==> src/rtl/led_anim_seq.sv <==
// ---------------------------------------------------------------------------
// led_anim_seq
//
// Self-timed LED / 7-segment animation sequencer. A host loads frame patterns
// into a small pattern RAM through a write port. The sequencer then steps a
// frame index through the window [start_frame, end_frame] at a rate set by an
// internal prescaler. It shows the pattern of the current frame on seg_o.
//
// Playback modes (mode input):
//    2'b00 loop       : start .. end, start .. end, ...
//    2'b01 ping-pong  : start .. end .. start .. end ...
//    2'b10 one-shot   : start .. end, then stop and raise done_o
//    2'b11 hold       : ticks keep pulsing, the frame index is frozen
//
// Parameters
//    SEG_W      segment bits per frame
//    FRAME_AW   frame address width, pattern RAM depth is 2**FRAME_AW
//    DIV_W      prescaler width
//    ACTIVE_LOW 1: blank pattern is all ones, 0: blank pattern is all zeros
//
// Ports
//    clk          system clock, rising edge
//    rst          asynchronous reset, active-high
//    en           run enable, low freezes prescaler and frame index
//    restart      reload start_frame, clear prescaler and done_o
//    mode         playback mode, see above
//    div          frame period in clocks minus one
//    start_frame  first frame of the window
//    end_frame    last frame of the window
//    wr_en        pattern RAM write strobe
//    wr_addr      pattern RAM write address
//    wr_data      pattern written to RAM
//    blink        (LED_ANIM_BLINK_EN builds only) blank 2nd half of each frame
//    seg_o        registered segment pattern
//    frame_o      current frame index
//    tick_o       one-cycle pulse on each frame advance
//    done_o       one-shot complete, sticky until restart or rst
//
// Build option
//    LED_ANIM_BLINK_EN : adds the blink input. While blink is high, seg_o is
//                        blanked when the prescaler is past half the period.
// ---------------------------------------------------------------------------
module led_anim_seq #(
   parameter int SEG_W      = 7,
   parameter int FRAME_AW   = 7,
   parameter int DIV_W      = 24,
   parameter int ACTIVE_LOW = 1
) (
   input  logic                clk,
   input  logic                rst,
   input  logic                en,
   input  logic                restart,
   input  logic [1:0]          mode,
   input  logic [DIV_W-1:0]    div,
   input  logic [FRAME_AW-1:0] start_frame,
   input  logic [FRAME_AW-1:0] end_frame,
   input  logic                wr_en,
   input  logic [FRAME_AW-1:0] wr_addr,
   input  logic [SEG_W-1:0]    wr_data,
`ifdef LED_ANIM_BLINK_EN
   input  logic                blink,
`endif
   output logic [SEG_W-1:0]    seg_o,
   output logic [FRAME_AW-1:0] frame_o,
   output logic                tick_o,
   output logic                done_o
);

   localparam logic [1:0] ST_IDLE    = 2'd0;
   localparam logic [1:0] ST_RUN_FWD = 2'd1;
   localparam logic [1:0] ST_RUN_REV = 2'd2;
   localparam logic [1:0] ST_DONE    = 2'd3;

   localparam logic [1:0] MODE_LOOP    = 2'b00;
   localparam logic [1:0] MODE_PINGPONG = 2'b01;
   localparam logic [1:0] MODE_ONESHOT = 2'b10;
   localparam logic [1:0] MODE_HOLD    = 2'b11;

   localparam logic [SEG_W-1:0]    BLANK     = (ACTIVE_LOW != 0) ? {SEG_W{1'b1}} : {SEG_W{1'b0}};
   localparam logic [FRAME_AW-1:0] FRAME_ONE = {{(FRAME_AW-1){1'b0}}, 1'b1};
   localparam logic [DIV_W-1:0]    DIV_ONE   = {{(DIV_W-1){1'b0}}, 1'b1};
   localparam logic [DIV_W-1:0]    DIV_ZERO  = '0;

   localparam int RAM_DEPTH = 1 << FRAME_AW;

   logic [SEG_W-1:0]    ram_q [0:RAM_DEPTH-1];

   logic [1:0]          state_q, state_d;
   logic [FRAME_AW-1:0] frame_q, frame_d;
   logic [DIV_W-1:0]    presc_q, presc_d;
   logic                tick_q,  tick_d;
   logic                done_q,  done_d;
   logic [SEG_W-1:0]    seg_q,   seg_d;

   logic                running;
   logic                tick_c;
   logic                window_bad;
   logic [FRAME_AW-1:0] step_frame;
   logic [1:0]          step_state;
   logic                step_done;

   // Pattern RAM. It is not reset, so the host must load it before use.
   // The read side samples ram_q in the same clock edge as the write.
   // A read of the address being written therefore returns the old word.
   always_ff @(posedge clk) begin
      if (wr_en) begin
         ram_q[wr_addr] <= wr_data;
      end
   end

   // Prescaler terminal count. The compare is ">=" rather than "==".
   // If div is lowered mid-frame below the current count, the count still
   // terminates on the next cycle instead of wrapping through the full range.
   always_comb begin
      running    = (state_q == ST_RUN_FWD) || (state_q == ST_RUN_REV);
      tick_c     = running && en && (presc_q >= div);
      window_bad = (end_frame < start_frame);
   end

   // Frame step taken one cycle after a tick.
   // It uses the mode and window present at that moment, so mid-run changes
   // take effect at the next frame advance.
   // An inverted window pins the index to start_frame.
   // An index left outside a changed window is pulled back to start_frame.
   // This keeps the index inside [start,end] at all times.
   always_comb begin
      step_frame = frame_q;
      step_state = state_q;
      step_done  = 1'b0;
      if (window_bad) begin
         step_frame = start_frame;
      end else if (mode == MODE_HOLD) begin
         step_frame = frame_q;
      end else if ((frame_q < start_frame) || (frame_q > end_frame)) begin
         step_frame = start_frame;
         step_state = ST_RUN_FWD;
      end else if (state_q == ST_RUN_REV) begin
         if (frame_q > start_frame) begin
            step_frame = frame_q - FRAME_ONE;
         end else if (start_frame != end_frame) begin
            step_frame = frame_q + FRAME_ONE;
            step_state = ST_RUN_FWD;
         end else begin
            step_state = ST_RUN_FWD;
         end
      end else begin
         if (frame_q < end_frame) begin
            step_frame = frame_q + FRAME_ONE;
         end else begin
            case (mode)
               MODE_LOOP: begin
                  step_frame = start_frame;
               end
               MODE_PINGPONG: begin
                  // A single-frame window has nowhere to bounce to, so
                  // the frame is held and direction stays forward.
                  if (start_frame != end_frame) begin
                     step_frame = frame_q - FRAME_ONE;
                     step_state = ST_RUN_REV;
                  end
               end
               MODE_ONESHOT: begin
                  step_state = ST_DONE;
                  step_done  = 1'b1;
               end
               default: begin
                  step_frame = frame_q;
               end
            endcase
         end
      end
   end

   // Main next-state logic. restart overrides everything else, including a
   // pending tick. tick_o is registered from the terminal count, and the frame
   // index steps on the following edge, one cycle behind the tick.
   always_comb begin
      state_d = state_q;
      frame_d = frame_q;
      presc_d = presc_q;
      tick_d  = 1'b0;
      done_d  = done_q;
      if (restart) begin
         state_d = ST_RUN_FWD;
         frame_d = start_frame;
         presc_d = DIV_ZERO;
         done_d  = 1'b0;
      end else begin
         case (state_q)
            ST_IDLE: begin
               if (en) begin
                  state_d = ST_RUN_FWD;
                  frame_d = start_frame;
               end
            end
            ST_RUN_FWD, ST_RUN_REV: begin
               if (en) begin
                  presc_d = tick_c ? DIV_ZERO : (presc_q + DIV_ONE);
                  tick_d  = tick_c;
               end
               if (tick_q) begin
                  frame_d = step_frame;
                  state_d = step_state;
                  if (step_done) begin
                     done_d  = 1'b1;
                     presc_d = DIV_ZERO;
                  end
               end
            end
            default: begin
               state_d = ST_DONE;
            end
         endcase
      end
   end

   // Segment output register. It reads the RAM at the current frame index,
   // so seg_o trails frame_o by one clock.
   // IDLE keeps the blank reset value, so an unloaded RAM is never displayed.
   // In DONE the frame is frozen, so seg_o holds unless the host rewrites
   // that frame.
   always_comb begin
      seg_d = seg_q;
      if (state_q != ST_IDLE) begin
         seg_d = ram_q[frame_q];
      end
`ifdef LED_ANIM_BLINK_EN
      if (blink && running && (presc_q > (div >> 1))) begin
         seg_d = BLANK;
      end
`endif
   end

   // State registers, all cleared asynchronously.
   always_ff @(posedge clk or posedge rst) begin
      if (rst) begin
         state_q <= ST_IDLE;
         frame_q <= '0;
         presc_q <= '0;
         tick_q  <= 1'b0;
         done_q  <= 1'b0;
         seg_q   <= BLANK;
      end else begin
         state_q <= state_d;
         frame_q <= frame_d;
         presc_q <= presc_d;
         tick_q  <= tick_d;
         done_q  <= done_d;
         seg_q   <= seg_d;
      end
   end

   assign seg_o   = seg_q;
   assign frame_o = frame_q;
   assign tick_o  = tick_q;
   assign done_o  = done_q;

endmodule

==> config.mk <==
export PLATFORM = ihp-sg13g2
export DESIGN_NAME = led_anim_seq
export DESIGN_NICKNAME = d
export VERILOG_FILES = /design/src/rtl/led_anim_seq.sv
export SDC_FILE = /design/constraint.sdc
export NUM_CORES = 1
export LEC_CHECK = 0
export ABC_AREA = 1
export BUFFER_PORTS_ARGS = -buffer_cell sg13g2_buf_4
export CAP_MARGIN = 5
export CELL_PAD_IN_SITES_DETAIL_PLACEMENT = 1
export CELL_PAD_IN_SITES_GLOBAL_PLACEMENT = 1
export CORE_MARGIN = 20
export CORE_UTILIZATION = 50
export DETAILED_ROUTE_END_ITERATION = 8
export PLACE_DENSITY_LB_ADDON = 0.1
export SETUP_SLACK_MARGIN = 0.4
export SLEW_MARGIN = 5
export SYNTH_ARGS = -nofsm -noshare
export SYNTH_HDL_FRONTEND = slang
export SYNTH_SLANG_ARGS = --single-unit
==> constraint.sdc <==
create_clock -name clk -period 1.8 [get_ports clk]
set_clock_uncertainty 0.1 [all_clocks]
set_input_delay 0 -clock clk [delete_from_list [all_inputs] [get_ports clk]]
set_output_delay 0 -clock clk [all_outputs]
set_load 0.02 [all_outputs]
==> run metrics, run 1 <==
outcome=finished, violations left; failing checks=fanout limit, setup timing; initial DRC count=2941; Max-slew headroom=just under 80%; Clock Tree Buf Depth=4; RSZ-0062 raised after global routing=true; reg-to-reg setup timing slack=-0.25 ns; clk slew on worst S/H paths=about 0.02 ns; CTS root buffer=buf_16; Leakage=3.77 uW; worst vdd ir=36600 uV; Max stage delay on crit path=0.38 ns; # Taps=0; num rows=108; Worst setup endpoint=seg_o[3]; largest net degree at the start of global routing=17; grt ovf=0; Synth area leaders=dfrbpq_1, o21ai_1, nand2_1, a21oi_1, buf_1; commonest non-fill, non-tap cell in the layout=nand2_1; ordered list of cells on the worst path=buf_16 > inv_4 > buf_16 > buf_8 > buf_4 > buf_16 > a21oi_2 > a22oi_1 > nand2b_1 > nand3_1 > nand3_1 > nand3_1 > nand3_1 > a22oi_1; Pwr Density=684 mW/mm^2; Finished Cell Area=0.108 mm^2; final setup violation count=41; synthesized area=0.0851 mm^2; drt drc=0; r2r endpoint=seg_o[3]; area of the multi-input gates=0.0326 mm^2; number of clock sinks=938; Mapped Avg Cell Area=15.4 um^2; Area Growth Syn to Fin=26.7%; core area=0.168 mm^2; number of fill cells=10893; Num CTS Buffers=167; CP dominant cell by count=nand3_1; final hold violations=0; Critical Path End Type=flop; Die H=between 400 and 500 um; Final GP Congestion=0.479; Final min period=about 2.0 ns; worst reg2reg path startpoint=frame_o[0]; vias in the first global route=43989; most frequent cells in the layout=nand2_1, o21ai_1, dfrbpq_1; Via density=6.13; Worst Hold Class=in -> reg; DP HPWL=180000 um; via count=~43000; Worst-Margin Slew=0.544 ns; port bufs=74; die area=between 0.2 and 0.25 mm^2; # diodes=0; max-fanout violation count=1; post-synthesis sequential area ratio=54.0%; Detail Route Antenna Nets=0; Pre-antenna DRT Iters=5; Routed Wire Length=239000 um; fin worst setup slack=-0.249 ns; Avg WL per Cell=between 30 and 40 um; Yosys top cell by area=dfrbpq_1; width of the die=~450 um; final worst path period share=114%; Sequential Area=0.0460 mm^2; worst endpoint required time=1.96 ns; nets@finish=7147; Max Slew Vio Count=0; Initial Util=50.6%; H-tree levels=5; Synth Register Bits=938; Synth cell types=36; placed instance area=0.0970 mm^2; worst skew pair latency=between 0.4 and 0.5 ns; Worst setup startpoint=frame_o[0]; I/O Pins=between 70 and 80; global-route wire length before repair=347000 um; Worst EP arrival=2.21 ns; worst reg2reg path depth=14; share of cells above drive strength 1=about an eighth; share of the synthesized area in the top cell type=54.0%; f_max=488 MHz; crit-path max FO=8; Synth warnings=1; CP Launch Type=flop; All-Layer GR Usage=14.7%; # Max-Cap Violations=0; kind of critical path=reg -> reg; final hold slack=about 0.047 ns; CTS tree=built; Slowest cell on crit path=nand3_1; initial antenna violation count=1; Mapped Cells=5517
## stage by stage
stage,setup WS [ns],std cells,setup TNS (ns),util [%],total power (uW)
floorplan,0.137,6412,0,-,41600
global placement,-0.241,6827,-2.14,57.6,49700
detailed placement,-0.395,6831,-3.52,57.7,50100
CTS,-0.146,7079,-2.08,63.4,72500
global route,-0.331,7097,-8.71,64.0,76100
finish,-0.249,7097,-5.13,64.0,73800
## worst max-delay path, delay by kind of cell (launching register included)
| family | cells | cell delay [ns] |
|---|---|---|
| and+or+nand+nor | 5 | 0.88 |
| buffers and inverters | 6 | 0.45 |
| AOI/OAI and AO/OA | 3 | 0.26 |
| DFF | 1 | 0.21 |
## per-layer routing
| layer | up-vias | track usage (%) | routed length (um) |
|---|---|---|---|
| Metal5 | - | 0 | 188 |
| Metal4 | 20 | 0.453 | 10600 |
| Metal1 | 21298 | - | - |
| Metal2 | 20793 | 36.0 | 123000 |
| Metal3 | 1372 | 23.7 | 106000 |
## worst min-delay path by stage
stage          startpoint             to  depth (start not counted)
5_1_grt             wr_en  ram_q[100][0]                          6
2_1_floorplan     restart         tick_o                          2
3_3_place_gp      restart         tick_o                          2
4_1_cts        wr_data[2]   ram_q[22][2]                          3
3_5_place_dp      restart         tick_o                          2
6_report          div[18]         tick_o                         10
## flip-flops by register name (all words and copies together) (netlist names)
name,cells
seg_o,7
frame_o,7
ram_q,896
done_o,1
tick_o,1
state_q,2
presc_q,24
## layout make-up
cell class,count,share of cell area [%]
Timing Repair Buffer,1120,12.1
Sequential cell,938,42.6
Inverter,278,1.53
Tie cell,896,6.03
Multi-Input combinational cell,3687,30.2
Clock buffer,178,7.49
## power by group
part / internal [uW] / switching (uW)
Clock: 14400 / 6930
Sequential: 30700 / 798
Combinational: 8710 / 12200
Total: 53800 / 20000
## cell families after synthesis
family	Yosys count	share of synthesized area (%)
compound gates	1640	17.9
xor+xnor	27	0.460
buf+inv	891	8.29
flops	938	54.0
mux	36	0.767
other cells	1	0.00853
simple gates	1984	18.6
## timing repair
item | 4_1_cts | 5_1_grt
hold buffers | 31 | 1
pin swaps | 60 | 65
endpoints found under the hold margin | 78 | 1
resized for setup | 120 | 119
setup endpoints to repair | 44 | 205
gates cloned | 0 | 0
setup buffers | 39 | 17
## cell usage after synthesis
| cell | number |
|---|---|
| nand2_1 | 1289 |
| o21ai_1 | 1142 |
| dfrbpq_1 | 938 |
| buf_1 | 365 |
| a21oi_1 | 347 |
| inv_1 | 264 |
| nand3_1 | 246 |
| buf_2 | 189 |
| nand2b_1 | 172 |
| a22oi_1 | 113 |
| nor2_1 | 77 |
| nor3_1 | 48 |
| buf_4 | 42 |
| nand2_2 | 39 |
| mux2_1 | 36 |
| nand4_1 | 36 |
| nor2b_1 | 25 |
| xnor2_1 | 25 |
| a21o_1 | 22 |
| nor2_2 | 16 |
| buf_8 | 13 |
| a221oi_1 | 10 |
| nor4_1 | 10 |
| nand3b_1 | 9 |
| a21oi_2 | 6 |
| and2_1 | 6 |
| inv_4 | 6 |
| inv_2 | 5 |
| and3_1 | 4 |
| buf_16 | 4 |
| inv_8 | 3 |
| nor3_2 | 3 |
| nor4_2 | 3 |
| xor2_1 | 2 |
| or2_1 | 1 |
| tiehi | 1 |
Note: power is estimated with default switching activity, not from simulation.
==> run 2, diff against run 1 <==
--- a/config.mk
+++ b/config.mk
@@ -11,7 +11,7 @@
 export CELL_PAD_IN_SITES_DETAIL_PLACEMENT = 1
 export CELL_PAD_IN_SITES_GLOBAL_PLACEMENT = 1
 export CORE_MARGIN = 20
-export CORE_UTILIZATION = 50
+export CORE_UTILIZATION = 40
 export DETAILED_ROUTE_END_ITERATION = 8
 export PLACE_DENSITY_LB_ADDON = 0.1
 export SETUP_SLACK_MARGIN = 0.4
==> run 2 against run 1 <==
Net effect:
- the run still ends with fanout limit, setup timing unresolved
- clock-buffer cell count unchanged
- non-clock buffer count increased by 40
- sequential share of layout area decreased by 0.20 points
- worst hold slack better by 0.018 ns
- utilization decreased by 13 points
- largest power group unchanged
- sequential power about the same
- critical endpoint is now seg_o[2]
- fmax rose by 2.7%
- register-to-register slack gained 0.05 ns
- largest cell class unchanged
- die area is 23% higher
- via count shrank 3.1%
- wire length fell by 0.65%
==> run metrics, run 2 (synthesized netlist as in run 1, its figures left out) <==
final setup violation count=38 (-7.3%); Max-slew headroom=72.8% (-5.6 points); I/O Pins=75 (unchanged); Max Slew Vio Count=0 (unchanged); share of cells above drive strength 1=12.8% (+0.69 points); ordered list of cells on the worst path=buf_8 > nor2_2 > buf_8 > buf_4 > a22oi_1 > a21oi_2 > o21ai_1 > nand3_1 > a21oi_2 > o21ai_1 > buf_4 > a22oi_1; reg-to-reg setup timing slack=-0.19 ns (+0.05 ns); clk slew on worst S/H paths=0.02 ns (about the same); worst skew pair latency=0.42 ns (about the same); commonest non-fill, non-tap cell in the layout=nand2_1; kind of critical path=reg -> reg; fin worst setup slack=-0.195 ns (+0.0543 ns); final worst path period share=111% (-3.0 points); Detail Route Antenna Nets=0 (unchanged); most frequent cells in the layout=nand2_1, o21ai_1, dfrbpq_1; Num CTS Buffers=167 (unchanged); global-route wire length before repair=345000 um (-0.62%); # Max-Cap Violations=0 (unchanged); Worst-Margin Slew=0.683 ns (+0.139 ns); Cells after DPL=6877 (+0.67%); worst reg2reg path depth=12 (-2); # Taps=0 (unchanged); port bufs=74 (unchanged); DP HPWL=182000 um (+1.1%); nets@finish=7187 (+0.56%); number of cells in the finished layout apart from fillers=7137 (+0.56%); number of clock sinks=938 (unchanged); worst endpoint required time=1.98 ns (+0.02 ns); crit-path max FO=7 (-1); cell class contributing the biggest share of worst-path delay=compound AO/OA/AOI/OAI gates; max-fanout violation count=1 (unchanged); Metal2 Wirelength=122000 um (-0.81%); CTS root buffer=buf_16; DR WL Metal3=110000 um (+3.7%); Pre-antenna DRT Iters=5 (unchanged); Routed Wire Length=238000 um (-0.65%); Die H=501 um (+11%); grt ovf=0 (unchanged); Worst setup startpoint=frame_o[1]; die area=0.251 mm^2 (+23%); Pwr Density=682 mW/mm^2 (-0.36%); H-tree levels=5 (unchanged); Largest regs=ram_q x896, presc_q x24; f_max=501 MHz (+2.7%); drt drc=0 (unchanged); outcome=finished, violations left; worst reg2reg path startpoint=frame_o[1]; Initial Util=40.4% (-10 points); Slowest cell on crit path=dfrbpq_2; # diodes=0 (unchanged); width of the die=501 um (+11%); Worst Hold Class=in -> reg; initial DRC count=1896 (-36%); Max stage delay on crit path=0.25 ns (-0.13 ns); Critical Path End Type=flop; fin util=51.4% (-13 points); RSZ-0062 raised after global routing=true; vias in the first global route=44350 (+0.82%); worst vdd ir=35500 uV (-3.2%); CP bufs+invs=4 (-2); Worst setup endpoint=seg_o[2]; Leakage=6.43 uW (+71%); Highest Signal Layer=Metal5; num rows=121 (+12%); Final min period=1.99 ns (-0.0543 ns); initial antenna violation count=0 (-1); core area=0.211 mm^2 (+25%); final hold violations=0 (unchanged); largest net degree at the start of global routing=17 (unchanged); All-Layer GR Usage=11.9% (-2.8 points); Worst EP arrival=2.17 ns (-0.04 ns); CTS tree=built; Area Growth Syn to Fin=27.2%; Final GP Congestion=0.466 (-2.7%); pre-CTS setup slack=-0.336 ns (+0.0583 ns); via count=42131 (-3.1%); routed length on Metal4=6200 um (-41%); max FFs per register=896 (unchanged); Via density=5.90 (-3.7%); Avg WL per Cell=33.3 um (-1.2%); Biggest register=ram_q; r2r endpoint=seg_o[2]; Clock Tree Buf Depth=4 (unchanged); setup tns final=-3.02 ns (+2.10 ns); failing checks=fanout limit, setup timing; critical path depth=12 (-2); CP Launch Type=flop
## run 2: metal layers
layer,up-vias,GRT usage [%]
Metal1,21366,-
Metal2,20027,28.0
Metal3,730,20.2
Metal4,8,0.250
Metal5,-,0
## run 2: stage by stage
| step | instance area, um^2 | total power [uW] | hold slack, ns |
|---|---|---|---|
| floorplan | 92400 | 41600 | 0.0739 |
| global placement | 97900 | 50700 | 0.0824 |
| detailed placement | 97900 | 50900 | 0.0828 |
| CTS | 107000 | 73300 | 0.00429 |
| global route | 108000 | 76600 | 0.00380 |
| finish | 108000 | 73800 | 0.0653 |
## run 2: power by group
group | total [uW] | internal (uW) | switching (uW)
sequential | 31400 | 30700 | 742
combinational | 20900 | 8700 | 12200
clock | 21500 | 14400 | 7100
total | 73800 | 53800 | 20100
## run 2: layout make-up
cell class | instances | area [um^2]
Clock buffer | 178 | 8070
Fill cell | 14236 | 102000
Inverter | 278 | 1650
Multi-Input combinational cell | 3687 | 32500
Sequential cell | 938 | 46000
Tie cell | 896 | 6500
Timing Repair Buffer | 1160 | 13600
## run 2: worst min path at each step
stage	cells after the start	end	slack [ns]	start
2_1_floorplan	2	tick_o	0.07	restart
3_3_place_gp	2	tick_o	0.08	restart
3_5_place_dp	2	tick_o	0.08	restart
4_1_cts	5	done_o	0.004	restart
5_1_grt	4	done_o	0.004	restart
6_report	6	ram_q[41][4]	0.07	wr_en
## run 2: worst min-delay path: cells and delay by family
kind            cells  cell delay [ns]
simple gates        3             0.31
buf+inv             2             0.17
compound gates      1             0.06
## run 2: repair_timing
item	in CTS	in global routing
endpoints found under the hold margin	76	28
setup buffers	26	15
setup endpoints to repair	45	434
hold buffers	41	1
pin swaps	39	73
gates resized for setup	68	143
==> run 3, diff against run 2 <==
--- a/config.mk
+++ b/config.mk
@@ -15,6 +15,7 @@
 export DETAILED_ROUTE_END_ITERATION = 8
 export PLACE_DENSITY_LB_ADDON = 0.1
 export SETUP_SLACK_MARGIN = 0.4
+export SKIP_CTS_REPAIR_TIMING = 1
 export SLEW_MARGIN = 5
 export SYNTH_ARGS = -nofsm -noshare
 export SYNTH_HDL_FRONTEND = slang
==> run 3 against run 2 <==
Net effect:
- wire length down 0.18%
- global-route usage down 0.081 points
- clock power about the same
- utilization down 0.23 points
- die area unchanged
- worst hold slack worse by 0.0050 ns
- the run still ends with fanout limit, setup timing unresolved
- critical path depth up 5
- sequential power about the same
- non-clock buffer count down 11
- design area down 0.45%
==> run metrics, run 3 (synthesized netlist as in run 1, its figures left out) <==
grt ovf=0 (unchanged); share of cells above drive strength 1=12.1% (-0.74 points); num rows=121 (unchanged); CP dominant cell by count=nand3_1; Flop pwr share=42.7% (about the same); CP bufs+invs=8 (+4); Critical Path End Type=flop; final hold slack=0.0602 ns (-0.00502 ns); final setup violation count=41 (+7.9%); Largest regs=ram_q x896, presc_q x24; All-Layer GR Usage=11.9% (-0.081 points); crit-path max FO=8 (+1); Slowest cell on crit path=dfrbpq_2; Max Slew Vio Count=0 (unchanged); die area=0.251 mm^2 (unchanged); CTS root buffer=buf_16; RSZ-0062 raised after global routing=true; global-route wire length before repair=343000 um (-0.70%); commonest non-fill, non-tap cell in the layout=nand2_1; via count=42061 (-0.17%); vias in the first global route=44020 (-0.74%); nets@finish=7176 (-0.15%); cell class contributing the biggest share of worst-path delay=buffers and inverters; worst vdd ir=35000 uV (-1.5%); failing checks=fanout limit, setup timing; Final GP Congestion=0.466 (unchanged); DP HPWL=182000 um (unchanged); width of the die=501 um (unchanged); Net Sw Power=20000 uW (-0.46%); Area Growth Syn to Fin=26.7%; H-tree levels=5 (unchanged); ordered list of cells on the worst path=inv_8 > nor2_2 > buf_8 > inv_16 > buf_2 > buf_16 > buf_8 > a21oi_1 > o21ai_1 > nand4_1 > buf_2 > nand3_1 > nand3_1 > buf_4 > nand3_1 > nand3_1 > nand2_1; Final min period=2.01 ns (+0.0113 ns); outcome=finished, violations left; final worst path period share=111% (+0.63 points); Avg WL per Cell=33.3 um (about the same); drt drc=0 (unchanged); max-fanout violation count=1 (unchanged); port bufs=74 (unchanged); sw frac=27.1% (about the same); worst reg2reg path depth=17 (+5); Leakage=6.45 uW (+0.31%); clk slew on worst S/H paths=0.02 ns (about the same); core area=0.211 mm^2 (unchanged); CP Launch Type=flop; critical path depth=17 (+5); number of clock sinks=938 (unchanged); initial DRC count=2032 (+7.2%); # Taps=0 (unchanged); Detail Route Antenna Nets=0 (unchanged); largest net degree at the start of global routing=17 (unchanged); Logic pwr share=28.1% (-0.2 points); Routed Wire Length=237000 um (-0.18%); Worst Hold Class=in -> reg; Max stage delay on crit path=0.26 ns (about the same); # diodes=0 (unchanged); number of fill cells=14272 (+0.25%); Clock Tree Buf Depth=4 (unchanged); fin worst setup slack=-0.206 ns (-0.0113 ns); kind of critical path=reg -> reg; max FFs per register=896 (unchanged); # Max-Cap Violations=0 (unchanged); Cells after DPL=6877 (unchanged); Via density=5.90 (about the same); Worst-Margin Slew=0.685 ns (+0.00248 ns); worst endpoint required time=2.00 ns (+0.02 ns); Pwr Density=682 mW/mm^2 (about the same); most frequent cells in the layout=nand2_1, o21ai_1, dfrbpq_1; DR WL Metal3=110000 um (about the same); worst skew pair latency=0.42 ns (about the same); routed length on Metal4=5440 um (-12%); I/O Pins=75 (unchanged); Num CTS Buffers=167 (unchanged); Metal2 Wirelength=122000 um (+0.25%); number of cells in the finished layout apart from fillers=7126 (-0.15%); internal power=53600 uW (-0.34%); f_max=498 MHz (-0.56%); CTS tree=built; Pre-antenna DRT Iters=7 (+2); Max-slew headroom=72.7% (-0.099 points); Die H=501 um (unchanged); final hold violations=0 (unchanged); hold path cells=9 (+3); initial antenna violation count=0 (unchanged); Worst EP arrival=2.20 ns (+0.03 ns); Clock power frac=29.2% (about the same); Biggest register=ram_q; Initial Util=40.4% (unchanged)
run 3: layout make-up:
type	count	area (um^2)	area share, %
Clock buffer	178	8070	7.49
Inverter	278	1630	1.51
Multi-Input combinational cell	3687	32400	30.1
Sequential cell	938	46000	42.6
Tie cell	896	6500	6.03
Timing Repair Buffer	1149	13200	12.3
run 3: final timing paths:
| path | from | end | slack (ns) |
|---|---|---|---|
| setup / recovery | frame_o[1] | seg_o[0] | -0.21 |
| hold / removal | div[19] | tick_o | 0.06 |
| setup reg to reg | frame_o[1] | seg_o[0] | -0.21 |
| hold reg to reg | ram_q[50][4] | ram_q[50][4] | 0.19 |
| max in group asynchronous | rst | frame_o[3] | 0.89 |
| min in group asynchronous | rst | presc_q[18] | 0.36 |
run 3: per-stage QoR:
step	setup TNS (ns)	total power [uW]	utilization [%]	setup WS (ns)	instance area [um^2]
2_1_floorplan	0	41600	-	0.137	92400
3_3_place_gp	-3.53	50700	46.4	-0.235	97900
3_5_place_dp	-5.09	50900	46.4	-0.336	97900
4_1_cts	-5.07	72400	50.3	-0.338	106000
5_1_grt	-11.90	76300	51.2	-0.335	108000
6_report	-6.55	73600	51.2	-0.206	108000
run 3: tightest hold or removal path: cells and delay by family:
family          cells  cell delay [ns]
compound gates      1             0.13
buf+inv             1             0.06
simple gates        7             0.36
run 3: power groups by stage:
stage               registers [uW]  logic, uW  clock network, uW
floorplan                    31300      10300                  0
global placement             31600      19000                  0
detailed placement           31700      19300                  0
CTS                          31500      19400              21600
global route                 31500      22400              22400
finish                       31400      20600              21500
run 3: layer usage:
metal   vias to the layer above  track usage, %  share of wire (%)
Metal4                        6           0.220                2.3
Metal5                        -               0              0.030
Metal1                    21339               -                  -
Metal3                      672            20.1                 46
Metal2                    20044            27.8                 51
